**src/rtl/vga_line_fetcher.sv**
```systemverilog
// rtl/vga_line_fetcher.sv - fetches one SDRAM row into a line-cache half on a toggle request
//
// Purpose:
//   Responder for the VGA frame generator's line-fetch toggle handshake. On each accepted request it
//   reads LINE_WORDS words from SDRAM row g_sdram_row in BURST_LEN-word bursts (one outstanding),
//   writes them to the line cache half g_cache_row, then toggles g_ack.
//   Optional build macro: LINE_FETCH_CDC_EN adds a 2-flop synchroniser on g_req.
//
// Ports:
//   clk, reset_n            clock, asynchronous active-low reset
//   g_req / g_ack           request / acknowledge toggles (pending while they differ)
//   g_cache_row             destination cache half (line buffer address bit 10)
//   g_sdram_row             source SDRAM row
//   sd_rd_req / sd_rd_ack   burst read request / acceptance
//   sd_addr                 burst start address {row, col}
//   sd_rd_valid/sd_rd_data  read data stream
//   wr_en/wr_address/wr_data line cache write port
//   busy                    high from acceptance until g_ack toggles
module vga_line_fetcher #(
   parameter int LINE_WORDS = 752,
   parameter int BURST_LEN  = 8
) (
   input  logic        clk,
   input  logic        reset_n,
   input  logic        g_req,
   output logic        g_ack,
   input  logic        g_cache_row,
   input  logic [9:0]  g_sdram_row,
   output logic        sd_rd_req,
   input  logic        sd_rd_ack,
   output logic [19:0] sd_addr,
   input  logic        sd_rd_valid,
   input  logic [15:0] sd_rd_data,
   output logic        wr_en,
   output logic [10:0] wr_address,
   output logic [15:0] wr_data,
   output logic        busy
);

   typedef enum logic [1:0] {ST_IDLE, ST_ISSUE, ST_WAIT, ST_DONE} state_t;

   localparam logic [10:0] LINE_WORDS_W = 11'(LINE_WORDS);
   localparam logic [9:0]  BURST_STEP   = 10'(BURST_LEN);
   localparam logic [6:0]  BURST_LAST   = 7'(BURST_LEN - 1);

   state_t      state_q;
   logic        g_ack_q, ack_val_q, row_sel_q, busy_q;
   logic        sd_rd_req_q, wr_en_q;
   logic [9:0]  row_addr_q, col_q, wcnt_q;
   logic [6:0]  bcnt_q;
   logic [19:0] sd_addr_q;
   logic [10:0] wr_address_q;
   logic [15:0] wr_data_q;

   logic        req_s;
   logic        pending, word_accept, burst_end, line_end;
   logic [9:0]  col_d, wcnt_d;
   logic [6:0]  bcnt_d;

`ifdef LINE_FETCH_CDC_EN
   logic [1:0] req_sync_q;

   always_ff @(posedge clk or negedge reset_n) begin
      if (!reset_n) begin
         req_sync_q <= 2'b00;
      end else begin
         req_sync_q <= {req_sync_q[0], g_req};
      end
   end

   assign req_s = req_sync_q[1];
`else
   assign req_s = g_req;
`endif

   assign pending     = (req_s != g_ack_q);
   // Only words arriving while a burst is outstanding are taken; anything else is dropped.
   assign word_accept = (state_q == ST_WAIT) && sd_rd_valid;
   assign burst_end   = word_accept && (bcnt_q == BURST_LAST);
   // The word being accepted now is the last of the line.
   assign line_end    = (({1'b0, wcnt_q} + 11'd1) == LINE_WORDS_W);
   assign col_d       = col_q + BURST_STEP;
   assign wcnt_d      = wcnt_q + 10'd1;
   assign bcnt_d      = bcnt_q + 7'd1;

   always_ff @(posedge clk or negedge reset_n) begin
      if (!reset_n) begin
         state_q      <= ST_IDLE;
         g_ack_q      <= 1'b0;
         ack_val_q    <= 1'b0;
         row_sel_q    <= 1'b0;
         busy_q       <= 1'b0;
         sd_rd_req_q  <= 1'b0;
         wr_en_q      <= 1'b0;
         row_addr_q   <= '0;
         col_q        <= '0;
         wcnt_q       <= '0;
         bcnt_q       <= '0;
         sd_addr_q    <= '0;
         wr_address_q <= '0;
         wr_data_q    <= '0;
      end else begin
         wr_en_q <= 1'b0;

         // Write path: one cycle behind the accepted read word.
         if (word_accept && (bcnt_q <= BURST_LAST)) begin
            wr_en_q      <= 1'b1;
            wr_address_q <= {row_sel_q, wcnt_q};
            wr_data_q    <= sd_rd_data;
            wcnt_q       <= wcnt_d;
            bcnt_q       <= bcnt_d;
         end

         case (state_q)
            ST_IDLE: begin
               if (pending) begin
                  ack_val_q   <= req_s;
                  row_sel_q   <= g_cache_row;
                  row_addr_q  <= g_sdram_row;
                  col_q       <= '0;
                  wcnt_q      <= '0;
                  busy_q      <= 1'b1;
                  sd_rd_req_q <= 1'b1;
                  sd_addr_q   <= {g_sdram_row, 10'd0};
                  state_q     <= ST_ISSUE;
               end
            end
            ST_ISSUE: begin
               if (sd_rd_ack) begin
                  sd_rd_req_q <= 1'b0;
                  col_q       <= col_d;
                  bcnt_q      <= '0;
                  state_q     <= ST_WAIT;
               end
            end
            ST_WAIT: begin
               if (burst_end) begin
                  if (line_end) begin
                     state_q <= ST_DONE;
                  end else begin
                     // col_q already points past the burst just completed.
                     sd_rd_req_q <= 1'b1;
                     sd_addr_q   <= {row_addr_q, col_q};
                     state_q     <= ST_ISSUE;
                  end
               end
            end
            ST_DONE: begin
               // The last write strobe is on the cycle before this edge, so the line is
               // complete in the cache by the time g_ack toggles.
               g_ack_q <= ack_val_q;
               busy_q  <= 1'b0;
               state_q <= ST_IDLE;
            end
            default: state_q <= ST_IDLE;
         endcase
      end
   end

   assign g_ack      = g_ack_q;
   assign busy       = busy_q;
   assign sd_rd_req  = sd_rd_req_q;
   assign sd_addr    = sd_addr_q;
   assign wr_en      = wr_en_q;
   assign wr_address = wr_address_q;
   assign wr_data    = wr_data_q;

endmodule

```
**config.mk**
```make
export PLATFORM = ihp-sg13g2
export DESIGN_NAME = vga_line_fetcher
export DESIGN_NICKNAME = d
export VERILOG_FILES = /design/src/rtl/vga_line_fetcher.sv
export SDC_FILE = /design/constraint.sdc
export NUM_CORES = 1
export LEC_CHECK = 0
export BUFFER_PORTS_ARGS = -buffer_cell sg13g2_buf_1
export CORE_MARGIN = 20
export CORE_UTILIZATION = 35
export DETAILED_ROUTE_END_ITERATION = 8
export SYNTH_ARGS = -nofsm -noshare
export SYNTH_HDL_FRONTEND = slang
export SYNTH_SLANG_ARGS = --single-unit
```
**constraint.sdc**
```tcl
create_clock -name clk -period 1.6 [get_ports clk]
set_clock_uncertainty 0.15 [all_clocks]
set_input_delay 0.24 -clock clk [delete_from_list [all_inputs] [get_ports clk]]
set_output_delay 0.24 -clock clk [all_outputs]
set_load 0.02 [all_outputs]
```
==> results of run 1 <==
## worst max-delay path, delay by kind of cell (launching register included)
family	cells	cell delay, ns
buffers and inverters	2	0.28
DFF	1	0.18
muxes	1	0.17
AOI/OAI and AO/OA	1	0.11
and+or+nand+nor	3	0.44
## final timing paths
kind / endpoint / slack (ns)
max in group asynchronous: wr_data[11] / 0.81
min in group asynchronous: sd_addr[6] / 0.06
worst min register to register: bcnt_q[4] / 0.13
worst max-delay path: sd_addr[8] / 0.15
worst max register to register: sd_addr[8] / 0.15
worst min-delay path: state_q[1] / 0.03
## layout by cell type, fill, tap and decap left out, drive strengths merged
cell type / count
inv: 19
nand3: 8
and3: 2
nor2: 25
nand2: 15
and2: 10
or2: 2
nor3: 4
dfrbpq: 86
a21oi: 6
dlygate4sd3: 28
and4: 2
mux2: 65
a22oi: 2
nand2b: 1
nor2b: 4
xor2: 12
tielo: 3
nand4: 4
buf: 139
a21o: 2
xnor2: 2
o21ai: 15
## synthesized netlist by cell type
master	n	share of area, %
tielo	1	0.11
buf_1	12	1.3
o21ai_1	15	2.0
inv_1	8	0.65
mux2_1	65	18
inv_2	1	0.11
xor2_1	12	2.6
nand4_1	4	0.65
nor2b_2	1	0.19
buf_4	1	0.22
nand2_1	15	1.6
nand2b_1	1	0.14
nand3_1	8	1.1
and3_2	1	0.19
nor3_2	1	0.25
or2_1	2	0.27
and3_1	1	0.19
dfrbpq_1	86	63
buf_2	1	0.14
and2_1	10	1.4
and4_1	2	0.44
xnor2_1	2	0.44
a21oi_1	6	0.82
nor2_1	25	2.7
a22oi_1	2	0.33
a21o_1	2	0.38
nor2b_1	3	0.41
nor3_1	3	0.41
## timing repair
item                                    CTS  global route
setup buffers                             0             1
hold buffers                             28             0
gates resized for setup                   0             2
endpoints found under the setup margin    0            14
hold endpoints to repair                 28             0
## power breakdown
group | switching (mW) | total (mW) | internal (mW)
Sequential | 0.230 | 4.05 | 3.82
Clock | 0.558 | 1.33 | 0.773
Combinational | 0.936 | 1.87 | 0.930
Total | 1.72 | 7.25 | 5.52
## sequential cells by signal, summed over array words and instances (netlist names), 2 cells and up
| signal | cells |
|---|---|
| sd_addr | 17 |
| wr_data | 16 |
| wr_address | 11 |
| row_addr_q | 10 |
| wcnt_q | 10 |
| bcnt_q | 7 |
| col_q | 7 |
| state_q | 2 |
## final cells by class
type | count | area (sq um) | area share, %
multi-input cells | 181 | 2280 | 27.1
clock inverters | 10 | 54.4 | 0.647
tie cells | 3 | 21.8 | 0.259
inverters | 9 | 50.8 | 0.604
flip-flops and latches | 86 | 4210 | 50.1
clock buffers | 17 | 392 | 4.66
repair buffers | 150 | 1400 | 16.7
## metal layers
layer	GRT usage, %	wire length (um)	up-vias
Metal5	0	0	-
Metal1	-	-	1383
Metal3	8.63	5460	14
Metal2	13.4	6770	1108
Metal4	0	49	0
## logic make-up (layout without fill, tap and decap cells)
group | count (synthesis) | after routing | share of synthesized area, %
AO/OA/AOI/OAI | 25 | 25 | 3.57
buffers and inverters | 23 | 186 | 2.42
XOR/XNOR | 14 | 14 | 3.05
AND/OR/NAND/NOR | 77 | 77 | 9.94
multiplexers | 65 | 65 | 17.7
other | 1 | 3 | 0.109
flip-flops | 86 | 86 | 63.2
## through the flow
step                      std cells  area (sq um)  utilization (%)  total power, mW  setup slack (ns)
after CTS                       455          8400             46.1             7.31            0.0931
after detailed placement        400          7500             41.1             5.93            0.0967
final                           456          8420             46.2             7.25             0.152
after floorplan                 293          6680                -             5.30            0.0265
after global routing            456          8420             46.2             7.60           0.00283
after global placement          400          7500             41.1             5.88             0.153
==> summary.md, run 1 <==
| Metric | Value |
|---|---|
| Status | `finished, violations left` |
| Crit share post-route | `90.5%` |
| Max rail drop VDD | `10.3 mV` |
| H-tree depth | `4` |
| Crit path max fanout | `8` |
| Diodes inserted | `0` |
| Initial antenna violation count | `0` |
| RSZ-0062 raised after global routing | `false` |
| Antenna viol nets, final | `0` |
| Root Driver | `buf_4` |
| Cells after Synth | `291` |
| Crit. End Element | `flop` |
| Synth-to-layout area growth | `26.3%` |
| Hpwl dp | `9.24 mm` |
| Setup TNS | `0 ns` |
| CP cell instances | `nor2b_2 > nand4_1 > inv_2 > a22oi_1 > nor3_2 > buf_4 > mux2_1` |
| # port buffers | `79` |
| Critical Path Start Type | `flop` |
| Largest net degree at the start of global routing | `17` |
| Initial Util | `36.6%` |
| Synth Register Bits | `86` |
| Clock transition at path regs | `0.04 ns` |
| Pins over their fanout limit | `1` |
| PD cells | `861 nW/um^2` |
| GP Congestion | `0.496` |
| DRC | `0` |
| Final Max Slew Viols | `0` |
| Tmin final | `1.45 ns` |
| Slowest CP cell | `dfrbpq_1` |
| Worst min-delay path category | `in -> reg` |
| Vias in the first global route | `2,758` |
| CP Launch Point | `state_q[1]` |
| CTS Sinks | `86` |
| Hold_sp | `sd_rd_ack` |
| Total global routing overflow | `0` |
| Area of the die | `31,700 sq um` |
| Worst hold margin | `0.0338 ns` |
| First-pass GRT wire length | `18.7 mm` |
| Mapped Area | `6660 sq um` |
| N_taps | `0` |
| Num CTS Buffers | `17` |
| Rows | `35` |
| Vias after detailed routing | `2,505` |
| Die X | `178 um` |
| Worst-Margin Slew | `0.232 ns` |
| Yosys warns | `1` |
| Critical R2R Launch | `state_q[1]` |
| R2R depth | `7` |
| Failing checks | `max-fanout violations` |
| Gr usage total | `5.38%` |
| Routed wire length | `12.3 mm` |
| CTS tree | `done` |
| Seq/Total Area, Yosys | `63.2%` |
| Final Hold Fails | `0` |
| Nets | `480` |
| Chip height | `178 um` |
| DR WL/cell | `26.9 um` |
| Fillers | `1,064` |
| Slew headroom | `90.7%` |
| CP peak stage delay | `0.18 ns` |
| Data required time of the critical path | `1.66 ns` |
| Fraction of layout cells with a size suffix above 1 | `5.92%` |
| Worst-skew pair later-pin latency | `0.34 ns` |
| Worst setup path category | `reg -> reg` |
| DR vias/cell | `5.49` |
| Max_cap viols | `0` |
| 1st-pass router iterations | `4` |
| Clock Tree Buf Depth | `2` |
| Post-synthesis cell type count | `28` |
| Core Region | `18,200 sq um` |
| WHS Path Cells | `3` |
| Top Ports | `83` |
| Syn Area/Cell | `22.9 sq um` |
| 1st-iter DRT viols | `102` |
| FMAX | `690 MHz` |
| Final setup viols | `0` |
| Arrival @ worst endpoint | `1.51 ns` |
| Leakage power | `664 nW` |
(Power assumes the default switching activity.)
==> inputs of run 2 (changes only) <==
clock period = 1.5 ns   (was 1.6 ns; I/O delays follow)
==> run 2 against run 1 <==
- the run still ends with max-fanout violations unresolved
- wire length is 1.2% lower
- first-iteration DRC count shrank 21%
- sequential share of layout area decreased by 0.33 points
- combinational power increased by 9%
- sequential cell count is the same
- largest cell class unchanged
- highest routed layer unchanged
==> summary.md, run 2 (synthesis results as in run 1) <==
| Metric | Value |
|---|---|
| Worst-skew pair later-pin latency | `0.33 ns (about the same)` |
| Most frequent CP cell | `buf_1` |
| Status | `finished, violations left` |
| Final Max Slew Viols | `0 (unchanged)` |
| Tmin final | `1.41 ns` |
| PD cells | `926 nW/um^2 (+7.6%)` |
| Synth-to-layout area growth | `27.2%` |
| DR WL/cell | `26.1 um (-3.1%)` |
| Crit. End Element | `flop` |
| Crit share post-route | `94.1%` |
| Top Ports | `83 (unchanged)` |
| Slowest CP cell | `dlygate4sd3_1` |
| Vias after detailed routing | `2,619 (+4.6%)` |
| DR vias/cell | `5.63 (+2.5%)` |
| CP cell instances | `dlygate4sd3_1 > buf_1 > xor2_1 > buf_1 > a22oi_1 > nor3_2 > buf_2 > buf_8 > mux2_1` |
| Total global routing overflow | `0 (unchanged)` |
| Clock Tree Buf Depth | `2 (unchanged)` |
| Root Driver | `buf_4` |
| CP peak stage delay | `0.36 ns (+0.18 ns)` |
| Data required time of the critical path | `1.57 ns (-0.09 ns)` |
| Rows | `35 (unchanged)` |
| Num CTS Buffers | `17 (unchanged)` |
| Largest net degree at the start of global routing | `17 (unchanged)` |
| Worst min-delay path category | `in -> reg` |
| Critical Path Start Type | `primary input` |
| Initial antenna violation count | `0 (unchanged)` |
| Hpwl dp | `9.23 mm (-0.14%)` |
| Fraction of layout cells with a size suffix above 1 | `6.88% (+0.96 points)` |
| Vias in the first global route | `2,813 (+2.0%)` |
| Max reg flops | `17 (unchanged)` |
| Final setup viols | `0 (unchanged)` |
| Die X | `178 um (unchanged)` |
| # port buffers | `79 (unchanged)` |
| Nets | `484 (+0.83%)` |
| Smallest setup slack after layout | `0.0891 ns (-0.0625 ns)` |
| Most frequent cells in the layout | `121 x buf_1, 85 x dfrbpq_1, 65 x mux2_1` |
| 1st-iter DRT viols | `81 (-21%)` |
| Final Hold Fails | `0 (unchanged)` |
| CTS Sinks | `86 (unchanged)` |
| Diodes inserted | `0 (unchanged)` |
| Core Region | `18,200 sq um (unchanged)` |
| FMAX | `709 MHz` |
| H-tree depth | `4 (unchanged)` |
| Max rail drop VDD | `9.94 mV (-3.3%)` |
| RSZ-0062 raised after global routing | `false` |
| Total area of sequential cells | `4210 sq um (about the same)` |
| Inst Count DP | `400 (unchanged)` |
| Final design utilization | `46.5% (+0.33 points)` |
| Worst setup path category | `in -> reg` |
| Most common cell after layout, fill and taps aside | `buf_1` |
| Gr usage total | `5.28% (-0.097 points)` |
| Pins over their fanout limit | `1 (unchanged)` |
| Max_cap viols | `0 (unchanged)` |
| Failing checks | `max-fanout violations` |
| Worst hold margin | `0.0186 ns (-0.0152 ns)` |
| Crit path max fanout | `8 (unchanged)` |
| Initial Util | `36.6% (unchanged)` |
| Chip height | `178 um (unchanged)` |
| CTS tree | `done` |
| DRC | `0 (unchanged)` |
| Setup TNS | `0 ns (unchanged)` |
| Worst slack at placement | `-0.0126 ns (-0.109 ns)` |
| Worst-Margin Slew | `0.230 ns (-0.00244 ns)` |
| Leakage power | `667 nW (+0.45%)` |
| N_taps | `0 (unchanged)` |
| Arrival @ worst endpoint | `1.48 ns (-0.03 ns)` |
| Antenna viol nets, final | `0 (unchanged)` |
| Area of the die | `31,700 sq um (unchanged)` |
| Slew headroom | `90.8% (+0.097 points)` |
| Finished Layout Cells | `465 (+2.0%)` |
| Multi-input logic area | `2280 sq um (unchanged)` |
| Fillers | `1,026 (-3.6%)` |
| Routed wire length | `12.1 mm (-1.2%)` |
| Clock transition at path regs | `0.04 ns (about the same)` |
| 1st-pass router iterations | `4 (unchanged)` |
| First-pass GRT wire length | `18.8 mm (+0.50%)` |
| GP Congestion | `0.504 (+1.6%)` |
==> run 2: cell types whose count changed in the layout (fill, tap and decap cells not counted) <==
cell and delta:
buf_2 +5, buf_1 +5, buf_8 -1, dfrbpq_1 -1
dfrbpq_2 +1
==> run 2: through the flow <==
| stage | cell area [sq um] | total power, mW |
|---|---|---|
| 2_1_floorplan | 6700 | 5.69 |
| 3_3_place_gp | 7460 | 6.25 |
| 3_5_place_dp | 7460 | 6.31 |
| 4_1_cts | 8410 | 7.85 |
| 5_1_grt | 8480 | 8.22 |
| 6_report | 8480 | 7.85 |
==> run 2: final timing paths <==
path | from | to | slack, ns | depth (start not counted)
max | g_req | sd_addr[13] | 0.09 | 9
min reg2reg | bcnt_q[5] | bcnt_q[5] | 0.13 | 1
max in group asynchronous | reset_n | bcnt_q[4] | 0.75 | 3
min in group asynchronous | reset_n | row_addr_q[7] | 0.13 | 2
min | sd_rd_ack | state_q[1] | 0.02 | 3
max reg2reg | state_q[1] | sd_addr[13] | 0.09 | 8
==> run 2: layout make-up <==
class                      count  share of cell area (%)
tie                            3                   0.257
multi-input combinational    181                    26.9
clock buffer                  22                    5.05
inverter                       9                   0.599
timing repair buffer         154                    16.8
sequential                    86                    49.7
clock inverter                10                   0.642
==> run 2: repair_timing <==
action / CTS / global route
pin swaps: 0 / 1
resized for setup: 3 / 4
setup buffers: 0 / 5
endpoints found under the hold margin: 28 / 0
hold buffers: 28 / 0
setup endpoints to repair: 10 / 27
==> run 2: per-layer routing <==
metal | vias to the layer above | routed length (um) | GRT usage (%)
Metal5 | - | 0 | 0
Metal4 | 0 | 34 | 0
Metal3 | 12 | 5830 | 8.80
Metal2 | 1205 | 6270 | 12.7
Metal1 | 1402 | - | -
==> run 2: report_power, final <==
group,switching [mW],internal [mW]
Clock,0.606,0.861
Sequential,0.265,4.08
Combinational,1.01,1.03
==> run 2: critical path, delay by kind of cell <==
kind            cells  cell delay [ns]
buf+inv             5             0.79
mux                 1             0.16
xor+xnor            1             0.13
compound gates      1             0.09
simple gates        1             0.10
